$ cat src/rtl/roll_ci_master.sv
// Issues N back-to-back dice-roll custom-instruction transactions per request and accumulates sum/min/max.
// Latency: N*(1+k) + (N-1)*GAP_CYCLES + 1 cycles from acceptance to o_valid (k = slave done latency).
// Backpressure: o_ready only in IDLE; requests while busy are dropped, slave stalls bounded by TIMEOUT_CYCLES.
module roll_ci_master #(
    parameter int TIMEOUT_CYCLES = 255,
    parameter int GAP_CYCLES     = 1
) (
    input  logic        clk,
    input  logic        reset,
    input  logic        i_req,
    input  logic [3:0]  i_dieSelect,
    input  logic [3:0]  i_count,
    output logic        o_ready,
    output logic        o_busy,
    output logic        ci_clk_en,
    output logic        ci_start,
    output logic [31:0] ci_dataa,
    output logic [31:0] ci_datab,
    input  logic [31:0] ci_result,
    input  logic        ci_done,
    output logic        o_valid,
    output logic [8:0]  o_sum,
    output logic [4:0]  o_min,
    output logic [4:0]  o_max,
    output logic [3:0]  o_rolls,
    output logic        o_timeout
);

    localparam int GW = (GAP_CYCLES > 1) ? $clog2(GAP_CYCLES) : 1;
    localparam logic [7:0]    TMO_LAST = 8'(TIMEOUT_CYCLES - 1);
    localparam logic [GW-1:0] GAP_LAST = GW'(GAP_CYCLES - 1);

    typedef enum logic [2:0] {
        S_IDLE,
        S_ISSUE,
        S_WAIT,
        S_GAP,
        S_DONE
    } state_t;

    state_t        state_q;
    state_t        state_d;
    logic [3:0]    die_q;
    logic [3:0]    count_q;
    logic [7:0]    timer_q;
    logic [GW-1:0] gap_q;

    logic          accept;
    logic          roll_done;
    logic          tmo_hit;
    logic [3:0]    rolls_inc;
    logic [4:0]    roll_val;
    logic          unused_result_bits;

    assign roll_val           = ci_result[4:0];
    assign unused_result_bits = ^ci_result[31:5];
    assign rolls_inc          = o_rolls + 4'd1;

    always_ff @(posedge clk) begin
        if (reset) begin
            state_q <= S_IDLE;
        end else begin
            state_q <= state_d;
        end
    end

    // ci_done is only meaningful in WAIT; ISSUE/GAP/DONE/IDLE never look at it.
    always_comb begin
        state_d   = state_q;
        accept    = 1'b0;
        roll_done = 1'b0;
        tmo_hit   = 1'b0;
        case (state_q)
            S_IDLE: begin
                if (i_req) begin
                    accept  = 1'b1;
                    state_d = (i_count == 4'd0) ? S_DONE : S_ISSUE;
                end
            end
            S_ISSUE: begin
                state_d = S_WAIT;
            end
            S_WAIT: begin
                if (ci_done) begin
                    roll_done = 1'b1;
                    state_d   = (rolls_inc == count_q) ? S_DONE : S_GAP;
                end else if (timer_q == TMO_LAST) begin
                    tmo_hit = 1'b1;
                    state_d = S_DONE;
                end
            end
            S_GAP: begin
                if (gap_q == GAP_LAST) begin
                    state_d = S_ISSUE;
                end
            end
            S_DONE: begin
                state_d = S_IDLE;
            end
            default: begin
                state_d = S_IDLE;
            end
        endcase
    end

    // Result registers keep the previous batch visible until the next acceptance.
    always_ff @(posedge clk) begin
        if (reset) begin
            die_q     <= 4'd0;
            count_q   <= 4'd0;
            o_sum     <= 9'd0;
            o_min     <= 5'h1F;
            o_max     <= 5'd0;
            o_rolls   <= 4'd0;
            o_timeout <= 1'b0;
        end else begin
            if (accept) begin
                die_q     <= i_dieSelect;
                count_q   <= i_count;
                o_sum     <= 9'd0;
                o_min     <= 5'h1F;
                o_max     <= 5'd0;
                o_rolls   <= 4'd0;
                o_timeout <= 1'b0;
            end
            if (roll_done) begin
                o_sum   <= o_sum + {4'd0, roll_val};
                o_rolls <= rolls_inc;
                if (roll_val < o_min) begin
                    o_min <= roll_val;
                end
                if (roll_val > o_max) begin
                    o_max <= roll_val;
                end
            end
            if (tmo_hit) begin
                o_timeout <= 1'b1;
            end
        end
    end

    // Timer counts WAIT cycles only; the gap counter runs only while in GAP.
    always_ff @(posedge clk) begin
        if (reset) begin
            timer_q <= 8'd0;
            gap_q   <= '0;
        end else begin
            if (state_q == S_WAIT) begin
                timer_q <= timer_q + 8'd1;
            end else begin
                timer_q <= 8'd0;
            end
            if (state_q == S_GAP) begin
                gap_q <= gap_q + GW'(1);
            end else begin
                gap_q <= '0;
            end
        end
    end

    assign o_ready   = (state_q == S_IDLE);
    assign o_busy    = (state_q == S_ISSUE) || (state_q == S_WAIT) || (state_q == S_GAP);
    assign o_valid   = (state_q == S_DONE);
    assign ci_start  = (state_q == S_ISSUE);
    assign ci_clk_en = ~reset;
    // The completed-roll count doubles as the index of the roll in flight.
    assign ci_dataa  = {28'd0, die_q};
    assign ci_datab  = {28'd0, o_rolls};

endmodule

$ cat config.mk
export PLATFORM = ihp-sg13g2
export DESIGN_NAME = roll_ci_master
export DESIGN_NICKNAME = d
export VERILOG_FILES = /design/src/rtl/roll_ci_master.sv
export SDC_FILE = /design/constraint.sdc
export NUM_CORES = 1
export LEC_CHECK = 0
export BUFFER_PORTS_ARGS = -buffer_cell sg13g2_buf_2
export CORE_ASPECT_RATIO = 1.2
export CORE_UTILIZATION = 44
export CTS_BUF_LIST = sg13g2_buf_8 sg13g2_buf_16
export CTS_CLUSTER_DIAMETER = 50
export CTS_CLUSTER_SIZE = 7
export DETAILED_ROUTE_END_ITERATION = 10
export HOLD_SLACK_MARGIN = 0.02
export MAX_ROUTING_LAYER = Metal4
export PLACE_DENSITY = 0.84
export SYNTH_ARGS = -nofsm -noshare
export SYNTH_HDL_FRONTEND = slang
export SYNTH_SLANG_ARGS = --single-unit
$ cat constraint.sdc
create_clock -name clk -period 2.4 [get_ports clk]
set_input_delay 0.12 -clock clk [delete_from_list [all_inputs] [get_ports clk]]
set_output_delay 0.12 -clock clk [all_outputs]
set_load 0.01 [all_outputs]
==> results of run 1 <==
==> cells by family after synthesis <==
family | Yosys count | share of synthesized area, %
xor+xnor | 13 | 3.69
compound gates | 70 | 13.9
simple gates | 149 | 26.1
other cells | 2 | 0.284
flops | 44 | 42.2
buf+inv | 92 | 13.5
mux | 1 | 0.355
==> cells in the mapped netlist <==
| cell | number | area (µm²) |
|---|---|---|
| o21ai_1 | 17 | 154 |
| and2_2 | 2 | 21.8 |
| nand2b_1 | 9 | 81.6 |
| nor2b_1 | 9 | 81.6 |
| buf_8 | 1 | 23.6 |
| nand2_2 | 1 | 10.9 |
| dfrbpq_1 | 44 | 2160 |
| nand3b_1 | 6 | 76.2 |
| xor2_1 | 6 | 87.1 |
| nor4_1 | 10 | 109 |
| inv_8 | 1 | 18.1 |
| nor3_1 | 6 | 54.4 |
| nor4_2 | 2 | 43.5 |
| buf_1 | 70 | 508 |
| xnor2_1 | 7 | 102 |
| tiehi | 1 | 7.26 |
| a221oi_1 | 6 | 87.1 |
| tielo | 1 | 7.26 |
| dlygate4sd1_1 | 1 | 14.5 |
| or3_1 | 1 | 12.7 |
| nand3_1 | 8 | 72.6 |
| inv_1 | 16 | 87.1 |
| mux2_1 | 1 | 18.1 |
| a21o_1 | 6 | 76.2 |
| or4_1 | 2 | 29.0 |
| nand4_1 | 5 | 54.4 |
| or2_1 | 4 | 36.3 |
| and3_2 | 1 | 12.7 |
| nor2_1 | 39 | 283 |
| buf_2 | 1 | 9.07 |
| and2_1 | 7 | 63.5 |
| and3_1 | 4 | 50.8 |
| buf_4 | 2 | 29.0 |
| a21oi_1 | 29 | 263 |
| nand2_1 | 33 | 240 |
| a22oi_1 | 12 | 130 |
==> flip-flops by register name, summed over array words and instances, names as in the netlist <==
register and count:
timer_q 8, die_q 4, o_timeout 1, o_min 5, gap_q 1, count_q 4, o_sum 9, o_rolls 4
o_max 5, state_q 3
==> critical path, stage by stage (launching register included) <==
cell	delay (ns)
dfrbpq_1	0.21
or2_1	0.13
a221oi_1	0.20
o21ai_1	0.20
a221oi_1	0.37
nor4_1	0.12
mux2_1	0.15
==> where the power goes <==
group	total, W	switching (W)	internal [W]
registers	0.00113	0.0000433	0.00109
logic	0.000479	0.000304	0.000174
clock network	0.000472	0.000191	0.000280
total	0.00208	0.000539	0.00154
==> worst max path at each step <==
| stage | to | slack, ns | cells past startpoint |
|---|---|---|---|
| 6_report | o_sum[8] | 0.91 | 6 |
| 5_1_grt | o_sum[6] | 0.75 | 6 |
| 4_1_cts | o_sum[0] | 0.92 | 8 |
| 3_5_place_dp | o_sum[6] | 0.93 | 7 |
| 3_3_place_gp | o_sum[8] | 0.96 | 7 |
| 2_1_floorplan | o_sum[8] | 1.15 | 6 |
==> placed cells by master, fill, tap and decap left out <==
master / synthesis / routed
xnor2_1: 7 / 7
a21o_1: 6 / 6
and2_1: 7 / 7
buf_2: 1 / 53
a221oi_1: 6 / 6
buf_8: 1 / 9
buf_1: 70 / 17
dfrbpq_1: 44 / 44
tiehi: 1 / 44
and3_1: 4 / 4
xor2_1: 6 / 6
nor4_2: 2 / 2
a21oi_1: 29 / 29
or3_1: 1 / 1
nand2_1: 33 / 33
mux2_1: 1 / 1
nor2b_1: 9 / 9
and3_2: 1 / 1
nor4_1: 10 / 10
nand3_1: 8 / 8
a22oi_1: 12 / 12
nand4_1: 5 / 5
nand3b_1: 6 / 6
nand2_2: 1 / 1
nand2b_1: 9 / 9
inv_1: 16 / 20
tielo: 1 / 56
or4_1: 2 / 2
o21ai_1: 17 / 17
and2_2: 2 / 2
inv_8: 1 / 1
nor3_1: 6 / 6
or2_1: 4 / 4
nor2_1: 39 / 39
==> stage by stage <==
step / hold WS [ns] / power [W]
2_1_floorplan: 0.226 / 0.00147
3_3_place_gp: 0.247 / 0.00160
3_5_place_dp: 0.258 / 0.00161
4_1_cts: 0.112 / 0.00209
5_1_grt: 0.113 / 0.00219
6_report: 0.120 / 0.00208
==> metal layers <==
layer	global-route usage [%]	routed length [µm]	vias to the layer above
Metal5	-	0	-
Metal4	0.0903	162	0
Metal3	10.6	4390	34
Metal2	18.5	5820	1049
Metal1	-	-	1347
==> area by class of cell <==
type                       count  area share [%]
tie                          100            11.9
sequential                    44            35.5
clock inverter                 4           0.358
timing repair buffer          70            9.94
inverter                      17            1.73
multi-input combinational    233            37.1
clock buffer                   9            3.49
==> results.sh, run 1 <==
export IMPL_syn_cell_area_mm2=0.00511
export IMPL_hold_start="i_dieSelect[0]"
export IMPL_post_place_ws_ns=0.926
export IMPL_cp_max_fo=5
export IMPL_globalplace_congestion=0.694
export IMPL_design_area_mm2=0.00608
export IMPL_dieArea_mm2=0.0204
export IMPL_max_freq_mhz=669
export IMPL_peakVddDrop_mv=2.42
export IMPL_yosysUniqueCellTypes=36
export IMPL_crit_arrival_ns=1.55
export IMPL_grt_remaining_overflow=0
export IMPL_startpoint_type="register"
export IMPL_die_w_um=133
export IMPL_fin_crit_sh_pct=62.3
export IMPL_powerDensity_mw_per_mm2=342
export IMPL_detailed_place_hpwl_mm=8.46
export IMPL_cts_sink_count=44
export IMPL_regArea_mm2=0.00216
export IMPL_die_y_um=153
export IMPL_cts_tree="built"
export IMPL_fanout_violations=0
export IMPL_wl_per_cell_um=21.7
export IMPL_min_to="die_q[0]"
export IMPL_worstSetupPathType="register to register"
export IMPL_rrSetupSlack_ns=0.91
export IMPL_root_buffer="buf_8"
export IMPL_cts_setup_buffers=0
export IMPL_grt_pass1_vias=2568
export IMPL_status="finished, final reports clean"
export IMPL_syn_area_per_cell_um2=13.8
export IMPL_drc=0
export IMPL_slew_viol_final=0
export IMPL_critPathCaptureType="register"
export IMPL_finalWirelength_mm=10.4
export IMPL_syn_inst=371
export IMPL_fin_ws_ns=0.906
export IMPL_min_delay_path_depth=3
export IMPL_drive_gt1_share_pct=14.5
export IMPL_crit_start="o_sum[1]"
export IMPL_nFillCells=660
export IMPL_io_pins=137
export IMPL_grt_pass1_wl_mm=16.4
export IMPL_rsz0062_at_grt="false"
export IMPL_dp_cells=464
export IMPL_grt_max_degree=9
export IMPL_multi_input_area_mm2=0.00225
export IMPL_io_buffers=53
export IMPL_ctsResizeCount=0
export IMPL_clock_path_buffers=2
export IMPL_core_area_mm2=0.0111
export IMPL_crit_required_ns=2.45
export IMPL_drt_pass1_iterations=4
export IMPL_antenna_found_initial=0
export IMPL_fin_util_pct=54.7
export IMPL_tns_ns=0
export IMPL_fin_worst_skew_ns=0.00343
export IMPL_tritoncts_num_buffers=9
export IMPL_p_leak_nw=335
export IMPL_drv_cap=0
export IMPL_ys_ff_latch=44
export IMPL_finalSetupViolCount=0
export IMPL_insertion_delay_ns=0.17
export IMPL_grt_util_all_layers_pct=9.80
export IMPL_ys_warn_count=1
export IMPL_htreeDepth=3
export IMPL_maxSlewHeadroom_pct=85.1
export IMPL_worst_slew_pin_slew_ns=0.374
export IMPL_ant_nets=0
export IMPL_clk_pin_slew_ns=0.03
export IMPL_r2r_start="o_sum[1]"
export IMPL_synth_seq_area_share_pct=42.2
export IMPL_via_per_inst=5.09
export IMPL_hold_viol_final=0
export IMPL_postCtsHoldBufs=0
export IMPL_dr_first_iter_drc_count=169
export IMPL_hp_class="input port to register"
export IMPL_diodes=0
export IMPL_nNetsFinal=519
export IMPL_r2r_end="o_sum[8]"
export IMPL_num_vias=2430
export IMPL_tap_cells=0
export IMPL_rows=30
export IMPL_r2r_cells=6
export IMPL_placed_cell_area_mm2=0.00584
export IMPL_syn_to_final_growth_pct=18.9
export IMPL_stdcell_count=477
export IMPL_min_period_ns=1.49
export IMPL_initial_core_util_pct=46.0
No activity file was read; power rests on OpenSTA's default activity.
==> run 2: changes to the inputs <==
==> constraint.sdc (replaced) <==
create_clock -name clk -period 1.4 [get_ports clk]
set_input_delay 0.07 -clock clk [delete_from_list [all_inputs] [get_ports clk]]
set_output_delay 0.07 -clock clk [all_outputs]
set_load 0.01 [all_outputs]
==> results.sh, run 2 (same netlist as run 1, synthesis figures left out) <==
export IMPL_hold_viol_final=0
export IMPL_largest_reg_flops=9
export IMPL_detailed_place_hpwl_mm=8.96
export IMPL_crit_arrival_ns=1.36
export IMPL_num_vias=2582
export IMPL_path_cells="and2_2 > a221oi_1 > buf_2 > nor4_2 > a221oi_1 > buf_2 > nor4_2 > mux2_1"
export IMPL_fin_crit_sh_pct=93.3
export IMPL_diodes=0
export IMPL_p_leak_nw=330
export IMPL_finalSetupViolCount=0
export IMPL_status="finished, final reports clean"
export IMPL_core_area_mm2=0.0111
export IMPL_tritoncts_num_buffers=9
export IMPL_design_area_mm2=0.00617
export IMPL_worstSetupPathType="register to register"
export IMPL_initial_core_util_pct=46.0
export IMPL_critPathCaptureType="register"
export IMPL_slew_viol_final=0
export IMPL_drc=0
export IMPL_rows=30
export IMPL_cts_sink_count=44
export IMPL_post_place_ws_ns=0.0294
export IMPL_maxSlewHeadroom_pct=87.0
export IMPL_tap_cells=0
export IMPL_drt_pass1_iterations=5
export IMPL_ant_nets=0
export IMPL_syn_to_final_growth_pct=20.8
export IMPL_drv_cap=0
export IMPL_clk_pin_slew_ns=0.03
export IMPL_r2r_cells=8
export IMPL_globalplace_congestion=0.700
export IMPL_die_y_um=153
export IMPL_grt_pass1_wl_mm=16.9
export IMPL_powerDensity_mw_per_mm2=584
export IMPL_mostFrequentLayoutCells="buf_2, tielo, tiehi, dfrbpq_1, nor2_1"
export IMPL_grt_pass1_vias=2551
export IMPL_min_period_ns=1.31
export IMPL_wl_per_cell_um=22.4
export IMPL_final_common_cell="buf_2"
export IMPL_htreeDepth=3
export IMPL_grt_max_degree=9
export IMPL_hold_ws_ns=0.0666
export IMPL_fin_ws_ns=0.0933
export IMPL_die_w_um=133
export IMPL_dieArea_mm2=0.0204
export IMPL_cts_tree="built"
export IMPL_drive_gt1_share_pct=16.1
export IMPL_postCtsHoldBufs=0
export IMPL_cp_slowest_cell="dfrbpq_1"
export IMPL_hp_class="input port to register"
export IMPL_startpoint_type="register"
export IMPL_placed_cell_area_mm2=0.00590
export IMPL_grt_util_all_layers_pct=10.1
export IMPL_clock_path_buffers=2
export IMPL_peakVddDrop_mv=6.66
export IMPL_p_total_w=0.00361
export IMPL_grt_remaining_overflow=0
export IMPL_via_per_inst=5.32
export IMPL_crit_required_ns=1.46
export IMPL_antenna_found_initial=0
export IMPL_nNetsFinal=527
export IMPL_fanout_violations=0
export IMPL_reg_top3="o_sum (9), timer_q (8)"
export IMPL_regMostFlops="o_sum"
export IMPL_cp_max_fo=5
export IMPL_io_pins=137
export IMPL_worst_slew_pin_slew_ns=0.325
export IMPL_min_delay_path_depth=3
export IMPL_fin_worst_skew_ns=0.00279
export IMPL_root_buffer="buf_8"
export IMPL_max_stage_delay_ns=0.21
export IMPL_max_freq_mhz=765
export IMPL_dr_first_iter_drc_count=247
export IMPL_insertion_delay_ns=0.17
export IMPL_finalWirelength_mm=10.9
export IMPL_io_buffers=53
[run 2: cell count changes in the layout (fill, tap and decap cells not counted), sizes merged]
cell  delta
buf      +8
[run 2: per-layer routing]
metal / wire length [µm] / GRT usage [%] / vias to the layer above
Metal5: 0 / - / -
Metal4: 504 / 0.0452 / 0
Metal3: 4480 / 10.4 / 98
Metal2: 5900 / 19.9 / 1122
Metal1: - / - / 1362
[run 2: path summary, 6_finish.rpt]
check                 start        to  slack, ns
max                o_sum[0]  o_sum[8]       0.09
min          i_dieSelect[1]  die_q[1]       0.07
max reg2reg        o_sum[0]  o_sum[8]       0.09
min reg2reg           gap_q     gap_q       0.26
[run 2: power by group]
part / internal [W] / switching, W / total (W)
clock network: 0.000481 / 0.000334 / 0.000815
logic: 0.000320 / 0.000535 / 0.000854
registers: 0.00186 / 0.0000767 / 0.00194
total: 0.00266 / 0.000945 / 0.00361
[run 2: cell type report]
cell class / instances / area, µm²
Inverter: 17 / 105
Clock inverter: 4 / 21.8
Sequential cell: 44 / 2160
Timing Repair Buffer: 78 / 679
Multi-Input combinational cell: 233 / 2270
Clock buffer: 9 / 212
Fill cell: 641 / 4930
Tie cell: 100 / 726
[run 2: metrics by stage]
| step | util (%) | std cells | TNS, ns |
|---|---|---|---|
| after floorplan | - | 469 | 0 |
| after global placement | 53.1 | 470 | 0 |
| after detailed placement | 53.1 | 470 | 0 |
| after global routing | 55.6 | 485 | -0.00712 |
| final | 55.6 | 485 | 0 |
| after CTS | 55.2 | 483 | 0 |
[run 2: timing repair]
item,4_1_cts,5_1_grt
gates resized for setup,0,4
setup buffers,0,2
setup endpoints to repair,0,3
[run 2: worst max-delay path: cells and delay by family (launching register included)]
| kind | cells | cell delay, ns |
|---|---|---|
| simple gates | 3 | 0.40 |
| buf+inv | 2 | 0.24 |
| flops | 1 | 0.21 |
| mux | 1 | 0.18 |
| compound gates | 2 | 0.16 |
